**src/rtl/ysyx_23060020_lsu_pkg.sv**
```systemverilog
// Shared types and helpers for the load/store unit: FSM states, size codes
// and the byte-offset-to-bit-shift conversion.
package ysyx_23060020_lsu_pkg;

  typedef enum logic [1:0] {
    IDLE = 2'd0,
    REQ  = 2'd1,
    WAIT = 2'd2,
    DONE = 2'd3
  } state_t;

  localparam logic [3:0] SZ_B = 4'b0001;
  localparam logic [3:0] SZ_H = 4'b0011;
  localparam logic [3:0] SZ_W = 4'b1111;

  function automatic logic [4:0] off_shamt(input logic [1:0] off);
    return {off, 3'b000};
  endfunction

  // Unknown size codes are treated as misaligned so they never reach the bus.
  function automatic logic misaligned(input logic [3:0] size, input logic [1:0] off);
    case (size)
      SZ_B:    return 1'b0;
      SZ_H:    return off[0];
      SZ_W:    return |off;
      default: return 1'b1;
    endcase
  endfunction

endpackage

```
**src/rtl/ysyx_23060020_lsu_ext.sv**
```systemverilog
// Load data alignment: shifts the bus word down to the addressed byte lane
// and sign- or zero-extends byte/half results.
module ysyx_23060020_lsu_ext
  import ysyx_23060020_lsu_pkg::*;
(
  input  logic [31:0] rdata,
  input  logic [1:0]  off,
  input  logic [3:0]  size,
  input  logic        sign_ext,
  output logic [31:0] data
);

  logic [31:0] shifted;

  always_comb begin
    shifted = rdata >> off_shamt(off);
    case (size)
      SZ_B:    data = {{24{sign_ext & shifted[7]}}, shifted[7:0]};
      SZ_H:    data = {{16{sign_ext & shifted[15]}}, shifted[15:0]};
      default: data = shifted;
    endcase
  end

endmodule

```
**src/rtl/ysyx_23060020_lsu.sv**
```systemverilog
// Load/store unit: accepts one access at a time, issues a single word-aligned
// bus request, waits (bounded by TIMEOUT) for the response and returns the result.
module ysyx_23060020_lsu
  import ysyx_23060020_lsu_pkg::*;
#(
  parameter int TIMEOUT = 255
) (
  input  logic        clk,
  input  logic        rst,
  input  logic        in_valid,
  output logic        in_ready,
  input  logic [31:0] in_addr,
  input  logic [31:0] in_wdata,
  input  logic        in_wen,
  input  logic [3:0]  in_size,
  input  logic        in_signed,
  output logic        mem_req_valid,
  input  logic        mem_req_ready,
  output logic [31:0] mem_addr,
  output logic        mem_wen,
  output logic [31:0] mem_wdata,
  output logic [3:0]  mem_wstrb,
  input  logic        mem_resp_valid,
  input  logic [31:0] mem_rdata,
  input  logic        mem_resp_err,
  output logic        out_valid,
  input  logic        out_ready,
  output logic [31:0] out_rdata,
  output logic        out_err
);

  localparam int CW = (TIMEOUT < 2) ? 1 : $clog2(TIMEOUT + 1);

  state_t        state_reg, state_next;
  logic [31:0]   addr_reg, wdata_reg, rdata_reg;
  logic          wen_reg, sgn_reg, err_reg;
  logic [3:0]    size_reg;
  logic [CW-1:0] cnt_reg;
  logic          accept, timeout, busy;
  logic [31:0]   ext_data;

  ysyx_23060020_lsu_ext u_ext (
    .rdata    (mem_rdata),
    .off      (addr_reg[1:0]),
    .size     (size_reg),
    .sign_ext (sgn_reg),
    .data     (ext_data)
  );

  assign in_ready = (state_reg == IDLE) && !rst;
  assign accept   = in_valid && in_ready;
  assign busy     = (state_reg == REQ) || (state_reg == WAIT);
  assign timeout  = busy && (cnt_reg == CW'(TIMEOUT));

  always_comb begin
    state_next = state_reg;
    case (state_reg)
      IDLE: if (accept) state_next = misaligned(in_size, in_addr[1:0]) ? DONE : REQ;
      REQ:  if (timeout) state_next = DONE;
            else if (mem_req_ready) state_next = WAIT;
      WAIT: if (mem_resp_valid || timeout) state_next = DONE;
      DONE: if (out_ready) state_next = IDLE;
      default: state_next = IDLE;
    endcase
  end

  // Request fields are forced to zero outside an active request.
  assign mem_req_valid = (state_reg == REQ) && !timeout;
  assign mem_addr      = mem_req_valid ? {addr_reg[31:2], 2'b00} : 32'd0;
  assign mem_wen       = mem_req_valid && wen_reg;
  assign mem_wstrb     = (mem_req_valid && wen_reg) ? (size_reg << addr_reg[1:0]) : 4'd0;
  assign mem_wdata     = mem_req_valid ? (wdata_reg << off_shamt(addr_reg[1:0])) : 32'd0;

  assign out_valid = (state_reg == DONE);
  assign out_rdata = out_valid ? rdata_reg : 32'd0;
  assign out_err   = out_valid && err_reg;

  always_ff @(posedge clk or posedge rst) begin
    if (rst) begin
      state_reg <= IDLE;
      addr_reg  <= 32'd0;
      wdata_reg <= 32'd0;
      wen_reg   <= 1'b0;
      size_reg  <= 4'd0;
      sgn_reg   <= 1'b0;
      cnt_reg   <= '0;
      rdata_reg <= 32'd0;
      err_reg   <= 1'b0;
    end else begin
      state_reg <= state_next;
      if (accept) begin
        addr_reg  <= in_addr;
        wdata_reg <= in_wdata;
        wen_reg   <= in_wen;
        size_reg  <= in_size;
        sgn_reg   <= in_signed;
        cnt_reg   <= '0;
        rdata_reg <= 32'd0;
        err_reg   <= misaligned(in_size, in_addr[1:0]);
      end else if (state_reg == WAIT && mem_resp_valid) begin
        // A response wins over a timeout landing in the same cycle.
        rdata_reg <= wen_reg ? 32'd0 : ext_data;
        err_reg   <= mem_resp_err;
      end else if (timeout) begin
        rdata_reg <= 32'd0;
        err_reg   <= 1'b1;
      end else if (busy) begin
        cnt_reg <= cnt_reg + CW'(1);
      end
    end
  end

endmodule

```
**config.mk**
```make
export PLATFORM = asap7
export DESIGN_NAME = ysyx_23060020_lsu
export DESIGN_NICKNAME = d
export VERILOG_FILES = /design/src/rtl/ysyx_23060020_lsu_pkg.sv /design/src/rtl/ysyx_23060020_lsu_ext.sv /design/src/rtl/ysyx_23060020_lsu.sv
export SDC_FILE = /design/constraint.sdc
export NUM_CORES = 1
export LEC_CHECK = 0
export BUFFER_PORTS_ARGS = -buffer_cell BUFx4_ASAP7_75t_R
export CORE_MARGIN = 1
export CORE_UTILIZATION = 40
export CORNER = TC
export CTS_CLUSTER_SIZE = 14
export DETAILED_ROUTE_END_ITERATION = 8
export GPL_TIMING_DRIVEN = 0
export PLACE_DENSITY = 0.75
export RECOVER_POWER = 25
export SETUP_SLACK_MARGIN = 2.0
export SYNTH_ARGS = -nofsm -noshare
export SYNTH_HDL_FRONTEND = slang
export SYNTH_SLANG_ARGS = --single-unit
```
**constraint.sdc**
```tcl
# times in ps, capacitances in fF
create_clock -name clk -period 615 [get_ports clk]
set_input_delay 92.25 -clock clk [delete_from_list [all_inputs] [get_ports clk]]
set_output_delay 92.25 -clock clk [all_outputs]
set_load 1 [all_outputs]
```
==> impl_metrics.env, run 1 <==
export IMPL_ys_top_cells_by_count="DFFASRHQNx1_ASAP7_75t_R (113), OA21x2_ASAP7_75t_R (90), INVx1_ASAP7_75t_R (86), NAND2x1_ASAP7_75t_R (82), NOR2x1_ASAP7_75t_R (72)"
export IMPL_tritoncts="done"
export IMPL_cp_end_kind="output pin"
export IMPL_timing_hold_worst_start="in_addr[24]"
export IMPL_core_area_sq_um=246.1
export IMPL_routed_via_density=6.752
export IMPL_final_area_sq_um=134.9
export IMPL_worst_slew_pin_slew_ps=176.9
export IMPL_unrepaired_setup_endpoints_after_global_routing="no"
export IMPL_post_synth_cell_types=35
export IMPL_clock_skew_ps=6.763
export IMPL_grt_start_max_net_pins=38
export IMPL_cts_setup_buffers=0
export IMPL_numPlacedInstances=1188
export IMPL_synth_top_cells_by_area="DFFASRHQNx1_ASAP7_75t_R (43%), OA21x2_ASAP7_75t_R (9.2%), NAND2x1_ASAP7_75t_R (7.2%)"
export IMPL_final_period_minus_worst_setup_slack_ps=524.1
export IMPL_cts_resized=0
export IMPL_critical_path_slowest_cell="DFFASRHQNx1_ASAP7_75t_R"
export IMPL_fin_cells=1220
export IMPL_timing_final_max_slew_violations=0
export IMPL_route_final_wire_length_um=2706
export IMPL_post_synth_top_area_fraction_pct=42.99
export IMPL_placedInstanceArea_sq_um=130.5
export IMPL_final_layout_size_suffix_gt1_share_pct=45.83
export IMPL_finish_net_count=1200
export IMPL_routabilityCongestion=0.5830
export IMPL_hold_end="addr_reg[24]$_DFFE_PP0P_"
export IMPL_synth_sequential_area_ratio_pct=42.99
export IMPL_first_pass_grt_wire_length_um=4139
export IMPL_setup_viol_count_final=0
export IMPL_design_power_total_mw=1.355
export IMPL_cp_start_kind="flip-flop"
export IMPL_via_count=8238
export IMPL_die_y_um=17.78
export IMPL_synth_most_common_cell="DFFASRHQNx1_ASAP7_75t_R"
export IMPL_max_vdd_ir_drop_uv=3014
export IMPL_via_count_of_the_first_global_routing_pass=7689
export IMPL_critical_path_max_fanout=10
export IMPL_postRouteAntennaNets=0
export IMPL_asyncSetResetFlopFracSynth_pct=100.0
export IMPL_critical_path_cell_chain="OR4x2, NOR2x2, OR2x6, BUFx12f, INVx6, NAND2x2, NOR2x1, OA211x2, BUFx4"
export IMPL_cts_sinks=113
export IMPL_holdPathStages=2
export IMPL_synth_top_cell_by_area="DFFASRHQNx1_ASAP7_75t_R"
export IMPL_insertedDiodeCount=0
export IMPL_hold_class="input pin to flip-flop"
export IMPL_io_buffers=211
export IMPL_power_leakage_nw=113.4
export IMPL_timing_max_slew_rel_slack_pct=44.71
export IMPL_yosys_most_used_dff="DFFASRHQNx1_ASAP7_75t_R"
export IMPL_timing_worst_setup_path_type="flip-flop to output pin"
export IMPL_dieArea_sq_um=316.2
export IMPL_syn_instance_count=745
export IMPL_root_buffer="BUFx4_ASAP7_75t_R"
export IMPL_grt_busiest_layer="M2"
export IMPL_groute_layer_m3_usage_pct=19.39
export IMPL_r2r_slack_ps=290
export IMPL_std_cell_rows=58
export IMPL_postCtsHoldBufs=0
export IMPL_first_pass_iters=4
export IMPL_global_route_usage_total_pct=10.40
export IMPL_wl_per_cell_um=2.218
export IMPL_insertion_delay_ps=85
export IMPL_r2r_end="rdata_reg[30]$_DFFE_PP0P_"
export IMPL_ctsLongestPathBuffers=2
export IMPL_globalRoutem2Util_pct=22.81
export IMPL_final_hold_viol_count=0
export IMPL_synth_avg_cell_area_sq_um=0.1337
export IMPL_maxClockFrequency_mhz=1908
export IMPL_yosys_warnings=1
export IMPL_die_w_um=17.78
export IMPL_result_of_the_run="completed"
export IMPL_min_period_over_period_pct=85.22
export IMPL_syn_area_sq_um=99.64
export IMPL_cts_htree_levels=4
export IMPL_critical_path_max_stage_delay_ps=80
export IMPL_fillerInstances=1352
export IMPL_detailedPlacementHpwl_um=2135
export IMPL_r2r_cells=7
export IMPL_required_ps=523
export IMPL_clk_pin_slew_ps=16
export IMPL_globalRouteOverflowTotal=0
export IMPL_detail_route_iter0_violations=161
export IMPL_cp_data_arrival_time_ps=432
export IMPL_r2r_start="state_reg[1]$_DFFE_PP0P_"
export IMPL_cap_viol_max_count=0
export IMPL_use_m4_pct=6.009
export IMPL_area_growth_pct=35.34
export IMPL_floorplan_initialDensity_pct=40.49
export IMPL_yosys_register_bits=113
export IMPL_power_density_mw_per_mm2=10050
export IMPL_drc=0
export IMPL_numCtsBuffers=17
export IMPL_boundaryPins=214
## critical path: cells and delay by family (launching register included)
kind                   cells  cell delay (ps)
buffers and inverters      3               56
flip-flops                 1               80
AND/OR/NAND/NOR            5              167
AO/OA/AOI/OAI              1               39
## metal layers
layer / wire length (um) / vias to the layer above
M1: - / 3075
M2: 930 / 4378
M3: 1245 / 655
M4: 412 / 130
M5: 117 / 0
M6: 0 / 0
M7: 0 / -
## final cells by class
class                      instances  area [sq um]  area share, %
clock buffer                      18         3.572          2.649
tie                              115         5.030          3.730
sequential                       113         42.84          31.77
inverter                          87         3.878          2.876
multi-input combinational        487         48.52          35.98
clock inverter                    14         1.312         0.9731
tap                              116         3.383          2.508
timing repair buffer             214         22.00          16.32
buffer                            56         4.316          3.200
## cell families (layout without fill, tap and decap cells)
family | count (synthesis) | in the layout | share of synthesized area, %
AND/OR/NAND/NOR | 257 | 257 | 23.03
other | 2 | 115 | 0.08780
XOR/XNOR | 2 | 2 | 0.3219
buffers and inverters | 143 | 389 | 8.224
flip-flops | 113 | 113 | 42.99
AO/OA/AOI/OAI | 228 | 228 | 25.34
## per-stage QoR
step           utilization [%]  hold WS [ps]  setup slack, ps  setup TNS, ps
2_1_floorplan                -         69.73            3.947              0
3_3_place_gp             52.62         72.76           -138.1          -2878
3_5_place_dp             53.03         72.70            183.9              0
4_1_cts                  55.01         25.88            92.25              0
5_1_grt                  54.80         29.83            75.55              0
6_report                 54.80         36.93            90.90              0
## where the power goes
group	switching, mW	internal (mW)	leakage [nW]
Combinational	0.318	0.368	86.7
Clock	0.108	0.132	6.92
Sequential	0.0833	0.346	19.8
## worst max path at each step
stage,startpoint,end,cells after the start
after floorplan,rst,wdata_reg[0]$_DFFE_PP0P_,4
after global placement,rst,wdata_reg[1]$_DFFE_PP0P_,5
after detailed placement,cnt_reg[0]$_DFFE_PP0P_,mem_wstrb[1],9
after CTS,cnt_reg[0]$_DFFE_PP0P_,mem_wstrb[1],9
after global routing,cnt_reg[0]$_DFFE_PP0P_,mem_wstrb[1],9
final,cnt_reg[0]$_DFFE_PP0P_,mem_wstrb[1],9
## placed cells by master, fill, tap and decap left out, types with 4 or more instances in the layout
master                     n
BUFx4_ASAP7_75t_R        212
DFFASRHQNx1_ASAP7_75t_R  113
TIEHIx1_ASAP7_75t_R      113
OA21x2_ASAP7_75t_R        90
INVx1_ASAP7_75t_R         86
NAND2x1_ASAP7_75t_R       82
NOR2x1_ASAP7_75t_R        72
BUFx2_ASAP7_75t_R         54
AO21x1_ASAP7_75t_R        41
OA211x2_ASAP7_75t_R       39
AND2x2_ASAP7_75t_R        38
OR2x2_ASAP7_75t_R         28
AO32x1_ASAP7_75t_R        18
AND3x1_ASAP7_75t_R        17
BUFx10_ASAP7_75t_R        17
AO221x1_ASAP7_75t_R       16
AO22x1_ASAP7_75t_R         8
AOI211x1_ASAP7_75t_R       8
OR3x1_ASAP7_75t_R          6
AOI21x1_ASAP7_75t_R        5
INVx5_ASAP7_75t_R          5
INVx4_ASAP7_75t_R          4
No activity file was read; power rests on OpenSTA's default activity.
==> run 2: changes to the inputs <==
CORE_MARGIN = 1.5   (was 1)
==> run 2 against run 1 <==
  * Critical path depth is the same
  * Count of clock-buffer cells in the layout is the same
  * Via count is essentially flat
  * Maximum frequency is essentially flat
  * Sequential power is essentially flat
  * Critical path type unchanged
  * Critical endpoint unchanged
==> impl_metrics.env, run 2 (synthesized netlist as in run 1, its figures left out) <==
export IMPL_result_of_the_run="completed"
export IMPL_grt_start_max_net_pins=36
export IMPL_postRouteAntennaNets=0
export IMPL_timing_hold_worst_start="in_wdata[29]"
export IMPL_critical_path_max_stage_delay_ps=79
export IMPL_dieArea_sq_um=352.8
export IMPL_critical_path_max_fanout=10
export IMPL_layout_area_seq_sq_um=42.84
export IMPL_via_count=8239
export IMPL_die_y_um=18.78
export IMPL_io_buffers=211
export IMPL_finish_net_count=1200
export IMPL_critical_path_slowest_cell="DFFASRHQNx1_ASAP7_75t_R"
export IMPL_cp_start_kind="flip-flop"
export IMPL_numCtsBuffers=17
export IMPL_cts_htree_levels=4
export IMPL_worst_slew_pin_slew_ps=206.3
export IMPL_timing_max_slew_rel_slack_pct=35.54
export IMPL_unrepaired_setup_endpoints_after_global_routing="no"
export IMPL_ctsLongestPathBuffers=2
export IMPL_final_period_minus_worst_setup_slack_ps=524.1
export IMPL_globalRouteOverflowTotal=0
export IMPL_die_w_um=18.78
export IMPL_power_leakage_nw=112.9
export IMPL_power_sequential_fraction_pct=31.5
export IMPL_r2r_start="cnt_reg[0]$_DFFE_PP0P_"
export IMPL_fin_cells=1220
export IMPL_numPlacedInstances=1188
export IMPL_p_switching_mw=0.5150
export IMPL_core_area_sq_um=246.9
export IMPL_crit_buf_inv=3
export IMPL_routed_via_density=6.753
export IMPL_insertedDiodeCount=0
export IMPL_power_density_mw_per_mm2=10110
export IMPL_hold_end="wdata_reg[29]$_DFFE_PP0P_"
export IMPL_floorplan_initialDensity_pct=40.35
export IMPL_via_count_of_the_first_global_routing_pass=7584
export IMPL_cts_setup_buffers=0
export IMPL_cts_resized=0
export IMPL_r2r_cells=5
export IMPL_route_final_wire_length_um=2874
export IMPL_first_pass_iters=4
export IMPL_max_vdd_ir_drop_uv=3118
export IMPL_required_ps=523
export IMPL_hold_class="input pin to flip-flop"
export IMPL_final_layout_size_suffix_gt1_share_pct=45.83
export IMPL_clock_skew_ps=12.15
export IMPL_maxClockFrequency_mhz=1908
export IMPL_p_comb_share_pct=50.9
export IMPL_cp_data_arrival_time_ps=432
export IMPL_final_hold_viol_count=0
export IMPL_area_occupied_by_multi_input_gates_sq_um=48.52
export IMPL_pwr_share_clk_pct=17.6
export IMPL_first_pass_grt_wire_length_um=4270
export IMPL_timing_setup_tns_ps=0
export IMPL_fillerInstances=1363
export IMPL_cts_sinks=113
export IMPL_boundaryPins=214
export IMPL_global_route_usage_total_pct=9.855
export IMPL_timing_final_max_slew_violations=0
export IMPL_min_period_over_period_pct=85.22
export IMPL_cp_end_kind="output pin"
export IMPL_detailedPlacementHpwl_um=2260
export IMPL_insertion_delay_ps=89
export IMPL_mostFrequentLayoutCell="BUFx4_ASAP7_75t_R"
export IMPL_holdPathStages=2
export IMPL_root_buffer="BUFx4_ASAP7_75t_R"
export IMPL_area_growth_pct=35.07
export IMPL_tritoncts="done"
export IMPL_critical_path_cell_chain="OR4x2, NOR2x2, OR2x6, BUFx12f, INVx6, NAND2x2, NOR2x1, OA211x2, BUFx4"
export IMPL_setup_viol_count_final=0
export IMPL_r2r_slack_ps=297
export IMPL_std_cell_rows=58
export IMPL_wl_per_cell_um=2.356
export IMPL_routabilityCongestion=0.5668
export IMPL_drc=0
export IMPL_timing_worst_setup_path_type="flip-flop to output pin"
export IMPL_power_internal_mw=0.8452
export IMPL_r2r_end="rdata_reg[13]$_DFFE_PP0P_"
export IMPL_sw_frac_of_total_pct=37.86
export IMPL_postCtsHoldBufs=0
export IMPL_path_delay_family="simple AND/OR/NAND/NOR gates"
export IMPL_top_library_cells_by_usage_in_the_layout_fill_and_taps_aside="BUFx4_ASAP7_75t_R (212), DFFASRHQNx1_ASAP7_75t_R (113), TIEHIx1_ASAP7_75t_R (113)"
export IMPL_detail_route_iter0_violations=173
export IMPL_clk_pin_slew_ps=15
export IMPL_cap_viol_max_count=0
[run 2: cell types whose count changed in the layout (fill, tap and decap cells not counted)]
cell                 delta
BUFx16f_ASAP7_75t_R     -1
INVx4_ASAP7_75t_R       -3
INVx3_ASAP7_75t_R       +2
BUFx10_ASAP7_75t_R      -1
BUFx2_ASAP7_75t_R       +1
BUFx8_ASAP7_75t_R       +1
INVx5_ASAP7_75t_R       -1
INVx6_ASAP7_75t_R       +2
[run 2: worst max-delay path by stage]
stage,startpoint,endpoint,slack [ps],cells past startpoint
after CTS,cnt_reg[0]$_DFFE_PP0P_,mem_wstrb[1],93,9
after detailed placement,cnt_reg[0]$_DFFE_PP0P_,mem_wstrb[1],184,9
after floorplan,rst,wdata_reg[0]$_DFFE_PP0P_,4,4
after global routing,cnt_reg[0]$_DFFE_PP0P_,mem_wstrb[1],76,9
final,cnt_reg[0]$_DFFE_PP0P_,mem_wstrb[1],91,9
after global placement,rst,wdata_reg[7]$_DFFE_PP0P_,-143,5
[run 2: worst reg2reg max path: stages (launching register included)]
cell	delay [ps]
DFFASRHQNx1_ASAP7_75t_R	79
OR4x2_ASAP7_75t_R	66
OR4x1_ASAP7_75t_R	47
OA211x2_ASAP7_75t_R	42
BUFx2_ASAP7_75t_R	36
AO32x1_ASAP7_75t_R	37
[run 2: cell type report]
type,count,area share (%)
clock buffer,18,2.632
sequential,113,31.83
multi-input combinational,487,36.05
inverter,87,2.882
timing repair buffer,214,16.16
tie,115,3.737
buffer,56,3.207
clock inverter,14,0.9858
tap,116,2.513
[run 2: per-stage QoR]
step | hold slack (ps) | cell area, sq um | total power [mW] | utilization, % | setup WS [ps]
2_1_floorplan | 69.73 | 104.6 | 0.9348 | - | 3.947
3_3_place_gp | 72.41 | 129.5 | 1.117 | 52.44 | -142.5
3_5_place_dp | 72.68 | 130.5 | 1.124 | 52.85 | 183.7
4_1_cts | 31.67 | 135.4 | 1.364 | 54.82 | 92.62
5_1_grt | 28.64 | 134.6 | 1.408 | 54.51 | 75.88
6_report | 34.05 | 134.6 | 1.360 | 54.51 | 90.88
[run 2: routing by layer]
metal	share of wire [%]	routed length, um	vias up	global-route usage, %
M5	4.8	139	2	3.248
M1	-	-	3075	-
M6	0	0	0	0
M7	0	0	-	0
M4	15	428	117	5.723
M2	34	991	4424	21.02
M3	46	1315	621	18.66
[run 2: power groups by stage]
| stage | clock network [mW] | logic [mW] | registers (mW) |
|---|---|---|---|
| after global placement | 0 | 0.684 | 0.433 |
| after global routing | 0.249 | 0.724 | 0.435 |
| final | 0.240 | 0.692 | 0.429 |
| after detailed placement | 0 | 0.692 | 0.432 |
| after CTS | 0.241 | 0.694 | 0.428 |
| after floorplan | 0 | 0.513 | 0.422 |
==> run 3: changes to the inputs <==
RECOVER_POWER = not set   (was 25)
==> run 3 against run 2 <==
  * Power grew 0.10%
  * Sequential share of layout area shrank 0.18 points
  * Non-clock buffer count unchanged
  * Wire length shrank 0.17%
  * Sequential power about the same
  * Die area is the same
  * Clock power is essentially flat
  * Flip-flop and latch count unchanged
  * Register-to-register slack barely moved
  * Hold slack worse by 1.6 ps
  * Critical endpoint unchanged
  * Largest power group unchanged
  * Maximum frequency barely moved
==> impl_metrics.env, run 3 (synthesized netlist as in run 1, its figures left out) <==
export IMPL_final_core_util_pct=54.82
export IMPL_cp_data_arrival_time_ps=432
export IMPL_numPlacedInstances=1188
export IMPL_critical_path_cell_chain="OR4x2, NOR2x2, OR2x6, BUFx12f, INVx6, NAND2x2, NOR2x1, OA211x2, BUFx4"
export IMPL_final_hold_viol_count=0
export IMPL_postRouteAntennaNets=0
export IMPL_cts_htree_levels=4
export IMPL_std_cell_rows=58
export IMPL_critical_path_slowest_cell="DFFASRHQNx1_ASAP7_75t_R"
export IMPL_placedInstanceArea_sq_um=130.5
export IMPL_detailedPlacementHpwl_um=2260
export IMPL_cp_start_kind="flip-flop"
export IMPL_worst_slew_pin_slew_ps=87.40
export IMPL_cap_viol_max_count=0
export IMPL_first_pass_grt_wire_length_um=4270
export IMPL_grt_start_max_net_pins=36
export IMPL_via_count=8273
export IMPL_finish_net_count=1200
export IMPL_postCtsHoldBufs=0
export IMPL_cts_setup_buffers=0
export IMPL_unrepaired_setup_endpoints_after_global_routing="no"
export IMPL_numCtsBuffers=17
export IMPL_area_growth_pct=35.85
export IMPL_timing_worst_setup_path_type="flip-flop to output pin"
export IMPL_tritoncts="done"
export IMPL_ctsLongestPathBuffers=2
export IMPL_top_library_cells_by_usage_in_the_layout_fill_and_taps_aside="BUFx4_ASAP7_75t_R (212), DFFASRHQNx1_ASAP7_75t_R (113), TIEHIx1_ASAP7_75t_R (113)"
export IMPL_min_period_over_period_pct=85.22
export IMPL_final_period_minus_worst_setup_slack_ps=524.1
export IMPL_dieArea_sq_um=352.8
export IMPL_mostFrequentLayoutCell="BUFx4_ASAP7_75t_R"
export IMPL_cts_sinks=113
export IMPL_power_leakage_nw=114.3
export IMPL_io_buffers=211
export IMPL_drc=0
export IMPL_die_w_um=18.78
export IMPL_global_route_usage_total_pct=9.855
export IMPL_max_vdd_ir_drop_uv=3131
export IMPL_wl_per_cell_um=2.352
export IMPL_via_count_of_the_first_global_routing_pass=7584
export IMPL_timing_max_slew_rel_slack_pct=72.69
export IMPL_core_area_sq_um=246.9
export IMPL_maxClockFrequency_mhz=1908
export IMPL_fin_cells=1220
export IMPL_route_final_wire_length_um=2869
export IMPL_floorplan_initialDensity_pct=40.35
export IMPL_timing_final_max_slew_violations=0
export IMPL_setup_viol_count_final=0
export IMPL_clk_pin_slew_ps=16
export IMPL_critical_path_max_stage_delay_ps=79
export IMPL_cp_end_kind="output pin"
export IMPL_insertedDiodeCount=0
export IMPL_root_buffer="BUFx4_ASAP7_75t_R"
export IMPL_hold_class="input pin to asynchronous set/reset pin"
export IMPL_path_delay_family="simple AND/OR/NAND/NOR gates"
export IMPL_insertion_delay_ps=89
export IMPL_final_hold_worst_slack_ps=32.43
export IMPL_globalRouteOverflowTotal=0
export IMPL_final_layout_size_suffix_gt1_share_pct=45.92
export IMPL_cts_resized=0
export IMPL_first_pass_iters=5
export IMPL_design_power_total_mw=1.362
export IMPL_critical_path_max_fanout=10
export IMPL_required_ps=523
export IMPL_routed_via_density=6.781
export IMPL_boundaryPins=214
export IMPL_clock_skew_ps=12.37
export IMPL_result_of_the_run="completed"
export IMPL_final_area_sq_um=135.4
export IMPL_detail_route_iter0_violations=153
export IMPL_power_density_mw_per_mm2=10060
export IMPL_crit_buf_inv=3
export IMPL_routabilityCongestion=0.5668
export IMPL_die_y_um=18.78
[run 3: per-layer routing]
metal | share of wire, % | wire length (um) | track usage (%) | vias up
M4 | 15 | 421 | 5.723 | 119
M6 | 0 | 0 | 0 | 0
M3 | 46 | 1307 | 18.66 | 625
M5 | 5.1 | 146 | 3.248 | 2
M7 | 0 | 0 | 0 | -
M1 | - | - | - | 3075
M2 | 35 | 994 | 21.02 | 4452
[run 3: layout make-up]
| class | count | area [sq um] |
|---|---|---|
| inverter | 87 | 3.907 |
| clock buffer | 18 | 3.543 |
| tie | 115 | 5.030 |
| multi-input combinational | 487 | 48.52 |
| fill | 1358 | 111.6 |
| buffer | 56 | 4.316 |
| timing repair buffer | 214 | 22.50 |
| tap | 116 | 3.383 |
| sequential | 113 | 42.84 |
| clock inverter | 14 | 1.327 |
[run 3: per-stage QoR]
step	setup WS [ps]	setup TNS, ps
2_1_floorplan	3.947	0
3_3_place_gp	-142.5	-2977
3_5_place_dp	183.7	0
4_1_cts	92.62	0
5_1_grt	75.88	0
6_report	90.92	0
[run 3: worst paths after layout]
path	cells past startpoint	startpoint	to	slack (ps)
min in group clk	2	in_addr[8]	addr_reg[8]$_DFFE_PP0P_	34
max in group asynchronous	4	rst	rdata_reg[3]$_DFFE_PP0P_	473
setup / recovery	9	cnt_reg[0]$_DFFE_PP0P_	mem_wstrb[1]	91
hold reg to reg	2	addr_reg[21]$_DFFE_PP0P_	addr_reg[21]$_DFFE_PP0P_	72
hold / removal	2	rst	state_reg[0]$_DFFE_PP0P_	32
setup reg to reg	5	cnt_reg[0]$_DFFE_PP0P_	rdata_reg[3]$_DFFE_PP0P_	296
[run 3: worst reg2reg max path: stages, from the launching register on]
cell and delay [ps]:
DFFASRHQNx1_ASAP7_75t_R 79, OR4x2_ASAP7_75t_R 66, OR4x1_ASAP7_75t_R 47, OA211x2_ASAP7_75t_R 43
BUFx2_ASAP7_75t_R 36, AO32x1_ASAP7_75t_R 36
[run 3: report_power, final]
group / switching [mW] / internal [mW]
combinational: 0.324 / 0.370
clock: 0.109 / 0.132
sequential: 0.0830 / 0.345
